$ cat src/rtl/lcd_hd44780_ctrl_pkg.sv
// rtl/lcd_hd44780_ctrl_pkg.sv - shared types, init ROM and helpers for the HD44780 controller
package lcd_pkg;

  typedef enum logic [2:0] {
    PWRUP,
    INIT_LD,
    IDLE,
    SETUP,
    PULSE,
    HOLD,
    WAIT
  } lcd_state_e;

  localparam int LCD_INIT_LEN = 6;

  // Function set 8-bit/2-line x3, display on, clear, entry mode increment.
  localparam logic [7:0] LCD_INIT_SEQ [LCD_INIT_LEN] = '{8'h38, 8'h38, 8'h38, 8'h0C, 8'h01, 8'h06};

  localparam logic [7:0] LCD_CMD_CLEAR = 8'h01;
  localparam logic [7:0] LCD_CMD_HOME  = 8'h02;

  // Clear and home are the only instructions that need the long execution wait.
  function automatic logic is_slow_cmd(input logic rs, input logic [7:0] data);
    return !rs && ((data == LCD_CMD_CLEAR) || (data == LCD_CMD_HOME));
  endfunction

  function automatic int max_int(input int a, input int b);
    return (a > b) ? a : b;
  endfunction

endpackage

$ cat src/rtl/lcd_hd44780_ctrl_if.sv
// rtl/lcd_hd44780_ctrl_if.sv - write-request handshake and status between requester and LCD controller
interface lcd_hd44780_ctrl_if;
  logic       req_valid_i;
  logic       req_ready_o;
  logic       req_rs_i;
  logic [7:0] req_data_i;
  logic       init_done_o;
  logic       busy_o;

  modport master (
    output req_valid_i, req_rs_i, req_data_i,
    input  req_ready_o, init_done_o, busy_o
  );

  modport slave (
    input  req_valid_i, req_rs_i, req_data_i,
    output req_ready_o, init_done_o, busy_o
  );
endinterface

$ cat src/rtl/lcd_cycle_timer.sv
// rtl/lcd_cycle_timer.sv - loadable down-counter that saturates at zero
module lcd_cycle_timer #(
  parameter int WIDTH = 8
) (
  input  logic             clk_i,
  input  logic             load,
  input  logic [WIDTH-1:0] load_val,
  output logic [WIDTH-1:0] value,
  output logic             done
);

  always_ff @(posedge clk_i) begin
    if (load) begin
      value <= load_val;
    end else if (value != '0) begin
      value <= value - 1'b1;
    end
  end

  assign done = (value == '0);

endmodule

$ cat src/rtl/lcd_hd44780_ctrl.sv
// rtl/lcd_hd44780_ctrl.sv - HD44780 driver: power-up wait, init ROM replay, then one byte per handshake
module lcd_hd44780_ctrl
  import lcd_pkg::*;
#(
  parameter int POWERUP_CYC    = 750_000,
  parameter int SETUP_CYC      = 4,
  parameter int EN_PULSE_CYC   = 25,
  parameter int HOLD_CYC       = 4,
  parameter int CMD_WAIT_CYC   = 2_000,
  parameter int CLEAR_WAIT_CYC = 80_000
) (
  input  logic                 clk_i,
  input  logic                 rst_i,
  lcd_hd44780_ctrl_if.slave    req,
  output logic [7:0]           lcd_data_o,
  output logic                 lcd_rs_o,
  output logic                 lcd_rw_o,
  output logic                 lcd_en_o,
  output logic                 lcd_on_o
);

  localparam int MAX_CYC = max_int(max_int(max_int(POWERUP_CYC, SETUP_CYC + 1), max_int(EN_PULSE_CYC, HOLD_CYC)),
                                   max_int(CMD_WAIT_CYC, CLEAR_WAIT_CYC));
  localparam int TW = $clog2(MAX_CYC) + 1;

  lcd_state_e state_q, state_d;
  logic [2:0] k_q, k_d;
  logic       cur_rs_q, cur_rs_d;
  logic [7:0] cur_data_q, cur_data_d;
  logic [7:0] data_q, data_d;
  logic       rs_q, rs_d;
  logic       en_q, en_d;
  logic       ready_q, ready_d;
  logic       done_q, done_d;
  logic       busy_q;
  logic       on_q;

  logic          tmr_load;
  logic [TW-1:0] tmr_val;
  logic [TW-1:0] tmr_value;
  logic          tmr_done;

  lcd_cycle_timer #(.WIDTH(TW)) u_timer (
    .clk_i   (clk_i),
    .load    (tmr_load),
    .load_val(tmr_val),
    .value   (tmr_value),
    .done    (tmr_done)
  );

  always_comb begin
    state_d    = state_q;
    k_d        = k_q;
    cur_rs_d   = cur_rs_q;
    cur_data_d = cur_data_q;
    data_d     = data_q;
    rs_d       = rs_q;
    en_d       = 1'b0;
    ready_d    = 1'b0;
    done_d     = done_q;
    tmr_load   = 1'b0;
    tmr_val    = '0;

    case (state_q)
      PWRUP: begin
        if (tmr_done) state_d = INIT_LD;
      end
      INIT_LD: begin
        cur_rs_d   = 1'b0;
        cur_data_d = LCD_INIT_SEQ[k_q];
        rs_d       = 1'b0;
        data_d     = LCD_INIT_SEQ[k_q];
        tmr_load   = 1'b1;
        tmr_val    = TW'(SETUP_CYC - 1);
        state_d    = SETUP;
      end
      IDLE: begin
        ready_d = done_q;
        if (req.req_valid_i && ready_q) begin
          cur_rs_d   = req.req_rs_i;
          cur_data_d = req.req_data_i;
          ready_d    = 1'b0;
          // One extra SETUP cycle: the pins pick up the captured byte one edge after accept.
          tmr_load   = 1'b1;
          tmr_val    = TW'(SETUP_CYC);
          state_d    = SETUP;
        end
      end
      SETUP: begin
        rs_d   = cur_rs_q;
        data_d = cur_data_q;
        if (tmr_done) begin
          en_d     = 1'b1;
          tmr_load = 1'b1;
          tmr_val  = TW'(EN_PULSE_CYC - 1);
          state_d  = PULSE;
        end
      end
      PULSE: begin
        en_d = 1'b1;
        if (tmr_done) begin
          en_d     = 1'b0;
          tmr_load = 1'b1;
          tmr_val  = TW'(HOLD_CYC - 1);
          state_d  = HOLD;
        end
      end
      HOLD: begin
        if (tmr_done) begin
          tmr_load = 1'b1;
          tmr_val  = is_slow_cmd(cur_rs_q, cur_data_q) ? TW'(CLEAR_WAIT_CYC - 1) : TW'(CMD_WAIT_CYC - 1);
          state_d  = WAIT;
        end
      end
      WAIT: begin
        if (tmr_done) begin
          if (!done_q && (k_q != 3'(LCD_INIT_LEN - 1))) begin
            k_d     = k_q + 3'd1;
            state_d = INIT_LD;
          end else begin
            done_d  = 1'b1;
            ready_d = 1'b1;
            state_d = IDLE;
          end
        end
      end
      default: state_d = PWRUP;
    endcase

    // Reset preloads the power-up interval so PWRUP starts counting on the first released edge.
    if (rst_i) begin
      tmr_load = 1'b1;
      tmr_val  = TW'(POWERUP_CYC - 1);
    end
  end

  always_ff @(posedge clk_i) begin
    if (rst_i) begin
      state_q    <= PWRUP;
      k_q        <= '0;
      cur_rs_q   <= 1'b0;
      cur_data_q <= '0;
      data_q     <= '0;
      rs_q       <= 1'b0;
      en_q       <= 1'b0;
      ready_q    <= 1'b0;
      done_q     <= 1'b0;
      busy_q     <= 1'b1;
      on_q       <= 1'b0;
    end else begin
      state_q    <= state_d;
      k_q        <= k_d;
      cur_rs_q   <= cur_rs_d;
      cur_data_q <= cur_data_d;
      data_q     <= data_d;
      rs_q       <= rs_d;
      en_q       <= en_d;
      ready_q    <= ready_d;
      done_q     <= done_d;
      busy_q     <= ~ready_d;
      on_q       <= 1'b1;
    end
  end

  assign lcd_data_o      = data_q;
  assign lcd_rs_o        = rs_q;
  assign lcd_rw_o        = 1'b0;
  assign lcd_en_o        = en_q;
  assign lcd_on_o        = on_q;
  assign req.req_ready_o = ready_q;
  assign req.init_done_o = done_q;
  assign req.busy_o      = busy_q;

endmodule

$ cat src/flat_wrapper.sv
// flat-port wrapper written by rule: the top's interface ports become plain ports
module lcd_hd44780_ctrl_flat import lcd_pkg::*;
#(
  parameter int POWERUP_CYC    = 750_000,
  parameter int SETUP_CYC      = 4,
  parameter int EN_PULSE_CYC   = 25,
  parameter int HOLD_CYC       = 4,
  parameter int CMD_WAIT_CYC   = 2_000,
  parameter int CLEAR_WAIT_CYC = 80_000
)
  (clk_i, rst_i, lcd_data_o, lcd_rs_o, lcd_rw_o, lcd_en_o, lcd_on_o, req_req_valid_i, req_req_rs_i, req_req_data_i, req_req_ready_o, req_init_done_o, req_busy_o);
  lcd_hd44780_ctrl_if req_i ();
  input  logic clk_i;
  input  logic rst_i;
  output logic [7:0] lcd_data_o;
  output logic lcd_rs_o;
  output logic lcd_rw_o;
  output logic lcd_en_o;
  output logic lcd_on_o;
  input wire logic [$bits(req_i.req_valid_i)-1:0] req_req_valid_i;
  input wire logic [$bits(req_i.req_rs_i)-1:0] req_req_rs_i;
  input wire logic [$bits(req_i.req_data_i)-1:0] req_req_data_i;
  output wire logic [$bits(req_i.req_ready_o)-1:0] req_req_ready_o;
  output wire logic [$bits(req_i.init_done_o)-1:0] req_init_done_o;
  output wire logic [$bits(req_i.busy_o)-1:0] req_busy_o;
  assign req_i.req_valid_i = req_req_valid_i;
  assign req_i.req_rs_i = req_req_rs_i;
  assign req_i.req_data_i = req_req_data_i;
  assign req_req_ready_o = req_i.req_ready_o;
  assign req_init_done_o = req_i.init_done_o;
  assign req_busy_o = req_i.busy_o;
  lcd_hd44780_ctrl #(.POWERUP_CYC(POWERUP_CYC), .SETUP_CYC(SETUP_CYC), .EN_PULSE_CYC(EN_PULSE_CYC), .HOLD_CYC(HOLD_CYC), .CMD_WAIT_CYC(CMD_WAIT_CYC), .CLEAR_WAIT_CYC(CLEAR_WAIT_CYC)) u_core (.clk_i(clk_i), .rst_i(rst_i), .req(req_i), .lcd_data_o(lcd_data_o), .lcd_rs_o(lcd_rs_o), .lcd_rw_o(lcd_rw_o), .lcd_en_o(lcd_en_o), .lcd_on_o(lcd_on_o));
endmodule
$ cat config.mk
export PLATFORM = ihp-sg13g2
export DESIGN_NAME = lcd_hd44780_ctrl_flat
export DESIGN_NICKNAME = d
export VERILOG_FILES = /design/src/rtl/lcd_hd44780_ctrl_pkg.sv /design/src/rtl/lcd_hd44780_ctrl_if.sv /design/src/rtl/lcd_cycle_timer.sv /design/src/rtl/lcd_hd44780_ctrl.sv /design/src/flat_wrapper.sv
export SDC_FILE = /design/constraint.sdc
export NUM_CORES = 1
export LEC_CHECK = 0
export BUFFER_PORTS_ARGS = -buffer_cell sg13g2_buf_4
export CORE_MARGIN = 22
export CORE_UTILIZATION = 42
export DETAILED_ROUTE_END_ITERATION = 6
export SLEW_MARGIN = 30
export SYNTH_ARGS = -nofsm -noshare
export SYNTH_HDL_FRONTEND = slang
export SYNTH_HIERARCHICAL = 1
export SYNTH_SLANG_ARGS = --single-unit
$ cat constraint.sdc
create_clock -name clk_i -period 2.05 [get_ports clk_i]
set_input_delay 0.3075 -clock clk_i [delete_from_list [all_inputs] [get_ports clk_i]]
set_output_delay 0.3075 -clock clk_i [all_outputs]
set_load 0.02 [all_outputs]
Word level (Yosys, flattened, before mapping)
Memories as Yosys holds them, arrays and structs flattened.
Cells that the tools add are included.

operators by class
  $add $sub $neg = 2
  $lt $le $gt $ge = 1
  equal/unequal tests = 15
  mux-type cells = 36
  bitwise logic cells = 3
  reductions and logical operators = 17

operators with widths
  kind                                                                     count
  21-bit case mux with 5 select lines                                      1
  21-bit 2-to-1 mux                                                        4
  8-bit case mux with 2 select lines                                       2
  8-bit 2-to-1 mux                                                         3
  21-bit logical NOT                                                       1
  3-bit 2-to-1 mux                                                         7
  3-bit case mux with 7 select lines                                       1
  21-bit nonzero test                                                      1
  21-bit by 1-bit subtractor with 21-bit output, second input constant     1
  17-bit 2-to-1 mux                                                        1
  2-bit by 1-bit inequality test with 1-bit output, second input constant  6
  3-bit == test, second input constant                                     3
  1-bit 2-to-1 mux                                                         9
  8-bit by 1-bit == test with 1-bit output, second input constant          1
  8-bit by 2-bit == test with 1-bit output, second input constant          1
  1-bit case mux with 2 select lines                                       4
  3-bit by 2-bit == test with 1-bit output, second input constant          2
  3-bit AND reduction                                                      2
  6-bit AND reduction                                                      1
  2-bit nonzero test                                                       3
  5-bit 2-to-1 mux                                                         1
  4-bit >= comparator, second input constant                               1
  2-bit 2-to-1 mux                                                         2
  3-bit inverter with 4-bit output                                         1
  other kinds (11)                                                         15

storage, ports and cells
  bits in registers = 50
  ROM bits = 64
  input bits = 12
  output and inout port bits = 15
  memories kept = 1

memory list
  memory            words  width  read ports  clocked after memory_dff  write ports  RTL line                RTL
  (name not given)  8      8      1           0                         0            lcd_hd44780_ctrl.sv:70  cur_data_d = LCD_INIT_SEQ[k_q];

Depth between registers and ports, before layout
Gate-level depths: netlist (run 1).

  word-level depth = 8
  gate-level depth with buffers = 12

Modules after synthesis
Netlist (run 1), hierarchy kept.

by module, submodules not included
  module            times used  cells each  area each (µm²)  seq. area each (µm²)
  lcd_hd44780_ctrl  1           203         3146.2           1420.7
  lcd_cycle_timer   1           131         2180.8           1028.8

Worst setup path before layout (run 1)
No wires, ideal clock.

  kind = register to register
  start point = reg u_core.u_timer.value[0]
  end point = reg u_core.u_timer.value[1]
  library setup time = 0.119 ns
  data arrival time = 1.969 ns
  data required time = 1.931 ns
  path slack = -0.038 ns
  stages on the path, launching flop included = 12
  buffers on the path = 3
  period minus slack after synthesis = 2.088 ns
  path through = dfrbpq_1 > or4_2 > or2_1 > buf_4 > nor4_2 > a21oi_1 > o21ai_1 > or2_1 > buf_1 > buf_1 > nor3_1 > a21o_1

on the way
  word-level cells in the longest chain between the ends = 5
  elaborated cells between the ends (all ways) = 13

ends and longest elaborated chain
  item                                                            RTL line                                                                  RTL
  start, declared                                                 lcd_cycle_timer.sv:8                                                      output logic [WIDTH-1:0] value,
  start signal, assigned                                          lcd_cycle_timer.sv:14                                                     value <= load_val;
  start signal, assigned                                          lcd_cycle_timer.sv:16                                                     value <= value - 1'b1;
  21-bit logical NOT (*)                                          lcd_cycle_timer.sv:20                                                     assign done = (value == '0);
  via u_core.tmr_done                                             lcd_hd44780_ctrl.sv:41                                                    logic tmr_done;
  1-bit 2-to-1 mux (*)                                            lcd_hd44780_ctrl.sv:92, lcd_hd44780_ctrl.sv:101, lcd_hd44780_ctrl.sv:109
  1-bit case mux with 3 select lines (*)                          lcd_hd44780_ctrl.sv:64                                                    case (state_q)
  1-bit 2-to-1 mux (*)                                            lcd_hd44780_ctrl.sv:131                                                   if (rst_i) begin
  via u_core.tmr_load                                             lcd_hd44780_ctrl.sv:38                                                    logic tmr_load;
  21-bit 2-to-1 mux / 2-bit nonzero test (equally long branches)  --

The timed path passes the listed nets; every way through them passes the cells marked *. The select of a mux whose other input is x is not followed.
A chain may end at the register's enable or synchronous reset.

Final worst setup path (run 1)
  start point = reg u_core.u_timer.value[0]
  end point = reg u_core.u_timer.value[9]

The elaborated chain is that of the path after synthesis.

==> results of run 1 <==
## power by group
group	internal, W	switching (W)
Sequential	0.00162	0.000121
Combinational	0.000353	0.000433
Clock	0.000171	0.000220
## worst max-delay path, delay by kind of cell (launching register included)
family                 cells  cell delay (ps)
AND/OR/NAND/NOR            6              980
AO/OA/AOI/OAI              3              310
buffers and inverters      2              270
flip-flops                 1              220
## synth_stat cells
library cell | instances | share of area
dfrbpq_1 | 50 | 0.46
a21oi_1 | 31 | 0.053
o21ai_1 | 27 | 0.046
nand2_1 | 25 | 0.034
nor3_1 | 22 | 0.037
nor2_1 | 18 | 0.025
a21o_1 | 14 | 0.033
inv_1 | 12 | 0.012
nor2b_1 | 12 | 0.020
and2_1 | 10 | 0.017
buf_1 | 10 | 0.014
nand3_1 | 10 | 0.017
xor2_1 | 9 | 0.025
nor4_1 | 8 | 0.016
and3_1 | 7 | 0.017
buf_8 | 6 | 0.027
nand2b_1 | 6 | 0.010
nand3b_1 | 6 | 0.014
or2_1 | 6 | 0.010
nand4_1 | 5 | 0.010
buf_2 | 4 | 0.0068
or3_1 | 4 | 0.0095
a221oi_1 | 3 | 0.0082
a22oi_1 | 3 | 0.0061
mux2_1 | 3 | 0.010
nor2b_2 | 3 | 0.0072
nor4_2 | 3 | 0.012
xnor2_1 | 3 | 0.0082
buf_4 | 2 | 0.0054
or3_2 | 2 | 0.0054
or4_2 | 2 | 0.0061
tiehi | 2 | 0.0027
a21o_2 | 1 | 0.0027
a21oi_2 | 1 | 0.0027
nand2b_2 | 1 | 0.0027
or2_2 | 1 | 0.0020
or4_1 | 1 | 0.0027
tielo | 1 | 0.0014
## worst min-delay path by stage
stage                     slack (ps)            startpoint              endpoint  cells after the start
after floorplan                  280  u_core/cur_data_q[5]  u_core/cur_data_q[5]                      2
after global placement           290  u_core/lcd_data_o[6]  u_core/lcd_data_o[6]                      2
after detailed placement         300  u_core/cur_data_q[2]  u_core/cur_data_q[2]                      2
after CTS                        280          req_req_rs_i       u_core/cur_rs_q                      3
after global routing             270     req_req_data_i[6]  u_core/cur_data_q[6]                      3
final                            290          req_req_rs_i       u_core/cur_rs_q                      3
## area by class of cell
class	count	area, um2
inverter	12	65.3
timing repair buffer	56	590
sequential	50	2450
multi-input combinational	247	2520
clock buffer	9	131
clock inverter	6	32.7
fill	733	6130
tie	54	392
## stage by stage
stage	cells	hold WS [ps]
2_1_floorplan	385	276
6_report	434	289
4_1_cts	433	276
3_5_place_dp	418	297
5_1_grt	434	266
3_3_place_gp	418	290
## registers in the layout, summed over array words and instances (netlist names), 3 cells and up
name                  cells
u_core/u_timer/value     21
u_core/cur_data_q         8
u_core/lcd_data_o         8
u_core/k_q                3
u_core/state_q            3
## repair_timing
item	in CTS	in global routing
setup buffers	0	1
gates resized for setup	0	4
setup endpoints to repair	0	13
## cells by family after synthesis
logic type	count (synthesis)
simple gates	152
compound gates	80
flops	50
buf+inv	34
xor+xnor	12
mux	3
other cells	3
## routing by layer
layer   vias up  global-route usage
Metal2     1076               0.131
Metal5        -                   0
Metal1     1346                   -
Metal4        2                   0
Metal3       30              0.0855
==> results.txt, run 1 <==
fin nets -> 442
RR Endpoint -> u_core/u_timer/value[9]
xor/xnor cell area share of the yosys netlist -> 0.0327
Leakage -> 406 nW
cts-stage hold buffer count -> 0
Unique masters post-synth -> 38
Cell Area, Synth -> 5330 um2
Setup crit end kind -> flip-flop
final hold violations -> 0
initial DRC count -> 148
first-pass GRT wire length -> 14.7 mm
DRT Wirelength -> 9.17 mm
DRT Pass-1 Iters -> 4
Final Cell Area -> 6180 um2
post-synthesis mux area share -> 0.0102
DRT Metal2 WL -> 5.05 mm
Antenna Cells -> 0
Final Max Slew Viols -> 0
TritonCTS sink count -> 50
CTS root buf -> buf_4
Wirelength per Cell -> 21.1 um
Metal4 wire len -> 93 um
TritonCTS clock tree -> built
Worst setup SP type -> flip-flop
Layout area overhead -> 16.0%
Core ar. -> 12,300 um2
sequential area share after synthesis -> 0.460
reg-to-reg startpoint -> u_core/u_timer/value[0]
crit-path max cell delay -> 300 ps
synth warn -> 5
Antenna Nets Post-Route -> 0
Worst R2R Path Depth -> 11
Relative slew margins -> 0.853
port buffer count -> 25
vias per cell -> 5.65
clock latency at the later pin of the worst-skew pair -> 240 ps
initial antenna violation count -> 0
Max VDD drop -> 3.98 mV
status -> completed
Tcrit/Tclk final -> 0.930
CP Capture Point -> u_core/u_timer/value[9]
post-synthesis simple-gate area fraction -> 0.277
RePlAce Congestion -> 0.478
R2R setup slack -> 140 ps
Setup Viol. Count Final -> 0
Tmin final -> 1910 ps
die height -> 157 um
setup ws final -> 144 ps
fraction of layout cells with a size suffix above 1 -> 0.120
RSZ-0062 raised after global routing -> false
P per Cell Area -> 473 nW/um2
top layer in use -> Metal5
largest net degree at the start of global routing -> 9
post-synthesis register bit count -> 50
grt total ovfl -> 0
n_taps -> 0
Clock Path Buffers -> 2
post-DP HPWL -> 7.24 mm
CP max FO -> 7
cell with the biggest individual delay on the critical path -> or4_2
main combinational cell family by area after synthesis -> simple AND/OR/NAND/NOR gates
CP arrival -> 2020 ps
syn avg cell area -> 15.9 um2
via count -> 2,454
htree depth -> 3
Max-Cap Viols -> 0
Fmax achieved -> 0.525 GHz
max-fanout violation count -> 0
most frequent cells in the layout -> dfrbpq_1, tiehi, buf_4
Worst-path clk slew -> 50 ps
Crit. Startpoint -> u_core/u_timer/value[0]
clk_skew -> 7.17 ps
CTS Buf Count -> 9
gr usage total -> 0.0528
Die W -> 157 um
Compound-Gate Fraction of Synth Area -> 0.152
worst slew pin tran -> 368 ps
Fin Setup TNS -> 0 ps
Cell Chain, Critical Path -> or4_2 > or2_1 > nor4_2 > a21oi_1 > o21ai_1 > or2_2 > buf_1 > buf_1 > nor2b_1 > o21ai_1 > nand3_1
total power -> 0.00292 W
Req. time, crit path -> 2160 ps
critical path class -> flip-flop to flip-flop
vias in the first global route -> 2,538
die footprint -> 24,500 um2
row cnt -> 29
Metal3 WL -> 4.02 mm
final core utilization -> 0.502
# DRC -> 0
pre-CTS WS -> 118 ps
IO Count -> 27
Placed Area -> 6000 um2
Cells after Synth -> 334
starting density of the core -> 0.433
worst hold path type -> input port to flip-flop
Note: power is estimated with default switching activity, not from simulation.
==> inputs of run 2 (changes only) <==
--- a/config.mk
+++ b/config.mk
@@ -5,7 +5,7 @@
 export SDC_FILE = /design/constraint.sdc
 export NUM_CORES = 1
 export LEC_CHECK = 0
-export BUFFER_PORTS_ARGS = -buffer_cell sg13g2_buf_4
+export BUFFER_PORTS_ARGS = -buffer_cell sg13g2_buf_2
 export CORE_MARGIN = 22
 export CORE_UTILIZATION = 42
 export DETAILED_ROUTE_END_ITERATION = 6
==> run 2 against run 1 <==
Compared with the run above:
- worst hold slack lost 37 ps
- final cell count grew 0.23%
- sequential share of layout area grew 0.86 points
- die area stayed put
==> results.txt, run 2 (same netlist as run 1, synthesis figures left out) <==
DRT Wirelength -> 9.22 mm (was 9.17 mm)
Metal3 WL -> 4.18 mm (was 4.02 mm)
critical path class -> flip-flop to flip-flop (unchanged)
worst slew pin tran -> 322 ps (was 368 ps)
gr usage total -> 0.0548 (was 0.0528)
Worst setup SP type -> flip-flop (unchanged)
# DRC -> 0 (unchanged)
CTS Buf Count -> 9 (unchanged)
final hold violations -> 0 (unchanged)
TritonCTS sink count -> 50 (unchanged)
die footprint -> 24,500 um2 (unchanged)
DRT Pass-1 Iters -> 4 (unchanged)
Clk network pwr share -> 0.137 (was 0.134)
Largest register FFs -> 21 (unchanged)
critical path depth in cells -> 11 (unchanged)
Final Max Slew Viols -> 0 (unchanged)
largest net degree at the start of global routing -> 9 (unchanged)
clk_skew -> 8.18 ps (was 7.17 ps)
htree depth -> 3 (unchanged)
starting density of the core -> 0.433 (unchanged)
Fin Setup TNS -> 0 ps (unchanged)
combinational group share of total power -> 0.261 (was 0.269)
DRT Metal2 WL -> 4.88 mm (was 5.05 mm)
row cnt -> 29 (unchanged)
max-fanout violation count -> 0 (unchanged)
Worst-path clk slew -> 50 ps (about the same)
RSZ-0062 raised after global routing -> false (unchanged)
Max VDD drop -> 3.58 mV (was 3.98 mV)
fin nets -> 443 (was 442)
worst hold path depth -> 2 (was 3)
CP delay by family, top -> simple AND/OR/NAND/NOR gates (unchanged)
Setup crit end kind -> flip-flop (unchanged)
Fmax achieved -> 0.528 GHz (was 0.525 GHz)
Cell Chain, Critical Path -> or4_2 > or2_1 > nor4_2 > buf_1 > nand2_2 > a21oi_1 > or2_2 > buf_1 > nor3_1 > mux2_1 > a21o_1 (was or4_2 > or2_1 > nor4_2 > a21oi_1 > o21ai_1 > or2_2 > buf_1 > buf_1 > nor2b_1 > o21ai_1 > nand3_1)
final core utilization -> 0.491 (was 0.502)
Antenna Nets Post-Route -> 0 (unchanged)
Clock Path Buffers -> 2 (unchanged)
Placed Area -> 5860 um2 (was 6000 um2)
Final Cell Area -> 6050 um2 (was 6180 um2)
internal power -> 0.00212 W (was 0.00215 W)
CTS root buf -> buf_4 (unchanged)
post-DP HPWL -> 7.17 mm (was 7.24 mm)
sw frac -> 0.268 (was 0.265)
worst hold path type -> input port to flip-flop (unchanged)
setup ws final -> 157 ps (was 144 ps)
port buffer count -> 25 (unchanged)
initial antenna violation count -> 0 (unchanged)
P per Cell Area -> 480 nW/um2 (was 473 nW/um2)
first-pass GRT wire length -> 15.3 mm (was 14.7 mm)
Metal4 wire len -> 138 um (was 93 um)
most frequent cells in the layout -> dfrbpq_1, tiehi, a21oi_1, buf_1, o21ai_1 (was dfrbpq_1, tiehi, buf_4)
net switching power -> 0.000780 W (was 0.000774 W)
via count -> 2,520 (was 2,454)
CP most frequent cell -> buf_1
CP arrival -> 2020 ps (about the same)
Antenna Cells -> 0 (unchanged)
Max-Cap Viols -> 0 (unchanged)
CP max FO -> 8 (was 7)
clock latency at the later pin of the worst-skew pair -> 240 ps (about the same)
Layout area overhead -> 13.5% (was 16.0%)
die height -> 157 um (unchanged)
n_taps -> 0 (unchanged)
RePlAce Congestion -> 0.478 (about the same)
IO Count -> 27 (unchanged)
largest reg by FF count -> u_core/u_timer/value (unchanged)
Relative slew margins -> 0.871 (was 0.853)
TritonCTS clock tree -> built (unchanged)
Tcrit/Tclk final -> 0.923 (was 0.930)
Die W -> 157 um (unchanged)
vias in the first global route -> 2,612 (was 2,538)
cell with the biggest individual delay on the critical path -> or4_2 (unchanged)
pre-CTS WS -> 139 ps (was 118 ps)
sequential share of power -> 0.602 (was 0.597)
Worst R2R Path Depth -> 11 (unchanged)
Setup Viol. Count Final -> 0 (unchanged)
Buffers & Inverters on Critical Path -> 2 (unchanged)
fraction of layout cells with a size suffix above 1 -> 0.117 (was 0.120)
Wirelength per Cell -> 21.2 um (was 21.1 um)
vias per cell -> 5.79 (was 5.65)
initial DRC count -> 228 (was 148)
Req. time, crit path -> 2180 ps (was 2160 ps)
status -> completed (unchanged)
Leakage -> 409 nW (was 406 nW)
Core ar. -> 12,300 um2 (unchanged)
grt total ovfl -> 0 (unchanged)
top layer in use -> Metal5 (unchanged)
Tmin final -> 1890 ps (was 1910 ps)
crit-path max cell delay -> 300 ps (about the same)
run 2: cell types whose count changed in the layout (fill, tap and decap cells not counted):
cell / change
buf_2: +25
buf_4: -25
buf_1: +1
or2_2: -1
or2_1: +1
run 2: path summary, 6_finish.rpt:
| path | from | to | slack [ps] |
|---|---|---|---|
| worst max-delay path | u_core/u_timer/value[0] | u_core/u_timer/value[19] | 160 |
| worst min-delay path | rst_i | u_core/cur_data_q[3] | 250 |
| worst max register to register | u_core/u_timer/value[0] | u_core/u_timer/value[19] | 160 |
| worst min register to register | u_core/lcd_rs_o | u_core/lcd_rs_o | 300 |
run 2: power by group through the flow:
stage	clock, W	combinational [W]	sequential (W)
CTS	0.000413	0.000758	0.00175
floorplan	0	0.000631	0.00175
detailed placement	0	0.000753	0.00177
finish	0.000397	0.000759	0.00175
global route	0.000454	0.000852	0.00177
global placement	0	0.000739	0.00176
run 2: repair_timing:
item / CTS / global route
setup buffers: 0 / 2
setup endpoints to repair: 0 / 14
gates resized for setup: 0 / 2
hold buffers: 0 / 0
run 2: metal layers:
| layer | vias up | GRT usage |
|---|---|---|
| Metal1 | 1347 | - |
| Metal3 | 32 | 0.0889 |
| Metal5 | - | 0 |
| Metal4 | 2 | 0.00114 |
| Metal2 | 1139 | 0.135 |
run 2: layout make-up:
class | count | area [um2]
sequential | 50 | 2450
fill | 748 | 6270
multi-input combinational | 247 | 2520
inverter | 12 | 65.3
timing repair buffer | 57 | 461
clock buffer | 9 | 131
clock inverter | 6 | 32.7
tie | 54 | 392
run 2: metrics by stage:
stage / power [W] / hold slack [ps] / instances
after floorplan: 0.00238 / 276 / 385
after global placement: 0.00250 / 286 / 418
after detailed placement: 0.00252 / 289 / 418
after CTS: 0.00292 / 248 / 433
after global routing: 0.00307 / 247 / 435
final: 0.00290 / 252 / 435
==> inputs of run 3 (changes only) <==
--- a/config.mk
+++ b/config.mk
@@ -5,10 +5,13 @@
 export SDC_FILE = /design/constraint.sdc
 export NUM_CORES = 1
 export LEC_CHECK = 0
+export ABC_AREA = 1
 export BUFFER_PORTS_ARGS = -buffer_cell sg13g2_buf_2
 export CORE_MARGIN = 22
 export CORE_UTILIZATION = 42
 export DETAILED_ROUTE_END_ITERATION = 6
+export GPL_ROUTABILITY_DRIVEN = 1
+export PLACE_DENSITY = 0.6
 export SLEW_MARGIN = 30
 export SYNTH_ARGS = -nofsm -noshare
 export SYNTH_HDL_FRONTEND = slang
==> run 3 against run 2 <==
Compared with the run above:
- synthesized cell count increased by 5.4%
- clock skew shrank 1.2 ps
- die area is 3.1% lower
- combinational power decreased by 22%
- fmax is 3.7% higher
- critical path depth increased by 1
==> results.txt, run 3 <==
vias in the first global route -> 2,422 (was 2,612)
first-pass GRT wire length -> 14.2 mm (was 15.3 mm)
# DRC -> 0 (unchanged)
Buffers & Inverters on Critical Path -> 2 (unchanged)
sequential area share after synthesis -> 0.480 (was 0.460)
cts-stage hold buffer count -> 0 (unchanged)
critical path class -> flip-flop to flip-flop (unchanged)
Non-Filler Instances -> 447 (was 435)
worst hold path type -> input port to flip-flop (unchanged)
Worst-path clk slew -> 50 ps (about the same)
most common cell after layout, fill and taps aside -> nand2_1
grt total ovfl -> 0 (unchanged)
initial DRC count -> 127 (was 228)
cell with the biggest individual delay on the critical path -> dfrbpq_1 (was or4_2)
top-count cell post-synth -> nand2_1 (was dfrbpq_1)
cts repair resizes -> 0 (unchanged)
post-synthesis simple-gate area fraction -> 0.283 (was 0.277)
fillers -> 720 (was 748)
CP arrival -> 1940 ps (was 2020 ps)
Relative slew margins -> 0.852 (was 0.871)
Cell Chain, Critical Path -> nor2_2 > nand4_1 > nor3_2 > nand4_1 > nor3_2 > inv_1 > nor2_1 > inv_1 > nor2_2 > nor2b_1 > nand2_1 > a21oi_1 (was or4_2 > or2_1 > nor4_2 > buf_1 > nand2_2 > a21oi_1 > or2_2 > buf_1 > nor3_1 > mux2_1 > a21o_1)
status -> completed (unchanged)
ys flop type -> dfrbpq_1 (unchanged)
Synth top area share -> 0.480 (was 0.460)
port buffer count -> 25 (unchanged)
IO Count -> 27 (unchanged)
final hold violations -> 0 (unchanged)
Placed Area -> 5630 um2 (was 5860 um2)
Final Cell Area -> 5790 um2 (was 6050 um2)
Layout area overhead -> 13.6% (was 13.5%)
die footprint -> 23,800 um2 (was 24,500 um2)
fin nets -> 455 (was 443)
post-synthesis mux area share -> 0 (was 0.0102)
total power -> 0.00270 W (was 0.00290 W)
DRT Wirelength -> 8.91 mm (was 9.22 mm)
post-DP HPWL -> 7.01 mm (was 7.17 mm)
gr usage total -> 0.0527 (was 0.0548)
Leakage -> 379 nW (was 409 nW)
synth warn -> 5 (unchanged)
largest reg by FF count -> u_core/u_timer/value (unchanged)
fraction of layout cells with a size suffix above 1 -> 0.114 (was 0.117)
post-synthesis register bit count -> 50 (unchanged)
Cells after Synth -> 352 (was 334)
CP delay by family, top -> simple AND/OR/NAND/NOR gates (unchanged)
starting density of the core -> 0.438 (was 0.433)
CP max FO -> 6 (was 8)
Antenna Nets Post-Route -> 0 (unchanged)
main combinational cell family by area after synthesis -> simple AND/OR/NAND/NOR gates (unchanged)
row cnt -> 28 (was 29)
top cells by area, synth -> dfrbpq_1, nand2_1, a21oi_1 (was dfrbpq_1, a21oi_1, o21ai_1)
Tcrit/Tclk final -> 0.891 (was 0.923)
Max VDD drop -> 6.79 mV (was 3.58 mV)
Fmax achieved -> 0.548 GHz (was 0.528 GHz)
post-CTS setup buffers -> 0 (unchanged)
Largest register FFs -> 21 (unchanged)
n_taps -> 0 (unchanged)
via count -> 2,398 (was 2,520)
htree depth -> 3 (unchanged)
Final Max Slew Viols -> 0 (unchanged)
Yosys top cell by area -> dfrbpq_1 (unchanged)
pre-CTS WS -> 229 ps (was 139 ps)
crit-path max cell delay -> 200 ps (was 300 ps)
Cell Area, Synth -> 5100 um2 (was 5330 um2)
xor/xnor cell area share of the yosys netlist -> 0.0171 (was 0.0327)
Antenna Cells -> 0 (unchanged)
Worst setup SP type -> flip-flop (unchanged)
Req. time, crit path -> 2170 ps (was 2180 ps)
Clock Path Buffers -> 2 (unchanged)
worst slew pin tran -> 371 ps (was 322 ps)
syn avg cell area -> 14.5 um2 (was 15.9 um2)
Fin Setup TNS -> 0 ps (unchanged)
RSZ-0062 raised after global routing -> false (unchanged)
clk_skew -> 7.00 ps (was 8.18 ps)
Unique masters post-synth -> 31 (was 38)
multi-input combinational cell area -> 2230 um2 (was 2520 um2)
Compound-Gate Fraction of Synth Area -> 0.137 (was 0.152)
Tmin final -> 1830 ps (was 1890 ps)
largest net degree at the start of global routing -> 9 (unchanged)
DRT Pass-1 Iters -> 4 (unchanged)
CTS Buf Count -> 9 (unchanged)
Setup Viol. Count Final -> 0 (unchanged)
RePlAce Congestion -> 0.503 (was 0.478)
most frequent cells in the layout -> nand2_1, dfrbpq_1, tiehi (was dfrbpq_1, tiehi, a21oi_1, buf_1, o21ai_1)
clock latency at the later pin of the worst-skew pair -> 240 ps (about the same)
R2R setup slack -> 220 ps (was 160 ps)
P per Cell Area -> 466 nW/um2 (was 480 nW/um2)
CTS root buf -> buf_4 (unchanged)
max-fanout violation count -> 0 (unchanged)
die height -> 154 um (was 157 um)
Synth top cells by count -> nand2_1, dfrbpq_1, a21oi_1, nor2_1, inv_1 (was dfrbpq_1, a21oi_1, o21ai_1, nand2_1, nor3_1)
Core ar. -> 11,600 um2 (was 12,300 um2)
Die W -> 154 um (was 157 um)
TritonCTS sink count -> 50 (unchanged)
TritonCTS clock tree -> built (unchanged)
DP Cell Count -> 432 (was 418)
Register Area -> 2450 um2 (unchanged)
setup ws final -> 224 ps (was 157 ps)
Wirelength per Cell -> 19.9 um (was 21.2 um)
Max-Cap Viols -> 0 (unchanged)
vias per cell -> 5.36 (was 5.79)
Setup crit end kind -> flip-flop (unchanged)
initial antenna violation count -> 0 (unchanged)
## run 3: changes by cell type after synthesis, moves of 7 or more
| cell | previous run | this run |
|---|---|---|
| inv_1 | 12 | 30 |
| and3_1 | 7 | 0 |
| nor2_2 | 0 | 7 |
| nand2_1 | 25 | 78 |
| nor2_1 | 18 | 34 |
| nor3_1 | 22 | 4 |
| a21o_1 | 14 | 2 |
| xor2_1 | 9 | 0 |
| nand3_1 | 10 | 17 |
## run 3: area by class of cell
cell class | instances | share of cell area
sequential | 50 | 0.423
multi-input combinational | 252 | 0.384
clock buffer | 9 | 0.0226
timing repair buffer | 43 | 0.0617
clock inverter | 6 | 0.00564
inverter | 33 | 0.0351
tie | 54 | 0.0677
## run 3: cell families after synthesis
logic type,after synthesis
XOR/XNOR,6
AO/OA/AOI/OAI,72
buffers and inverters,47
other,3
AND/OR/NAND/NOR,174
flip-flops,50
## run 3: final timing paths
| check | startpoint | end | depth (start not counted) |
|---|---|---|---|
| setup / recovery | u_core/u_timer/value[0] | u_core/u_timer/value[9] | 12 |
| setup reg to reg | u_core/u_timer/value[0] | u_core/u_timer/value[9] | 12 |
| hold reg to reg | u_core/u_timer/value[20] | u_core/u_timer/value[20] | 2 |
| hold / removal | rst_i | u_core/cur_data_q[6] | 2 |
## run 3: worst register-to-register path: cells and delay by family (launching register included)
family,cells,stage delay [ps]
simple gates,9,1190
buf+inv,2,240
compound gates,1,70
flops,1,200
## run 3: per-layer routing
metal,wire length (um),part of all wire,GRT usage,vias up
Metal5,0,0,0,-
Metal4,136,0.015,0.000581,0
Metal3,4180,0.47,0.0873,32
Metal2,4600,0.52,0.127,1044
Metal1,-,-,-,1322
## run 3: report_power, final
part	switching [W]	total (W)	internal [W]
logic	0.000369	0.000595	0.000226
registers	0.000101	0.00171	0.00161
clock network	0.000224	0.000395	0.000171
total	0.000695	0.00270	0.00201
## run 3: metrics by stage
stage,hold WS (ps),util
finish,239,0.498
global route,227,0.498
CTS,230,0.498
detailed placement,295,0.484
global placement,302,0.484
floorplan,274,-
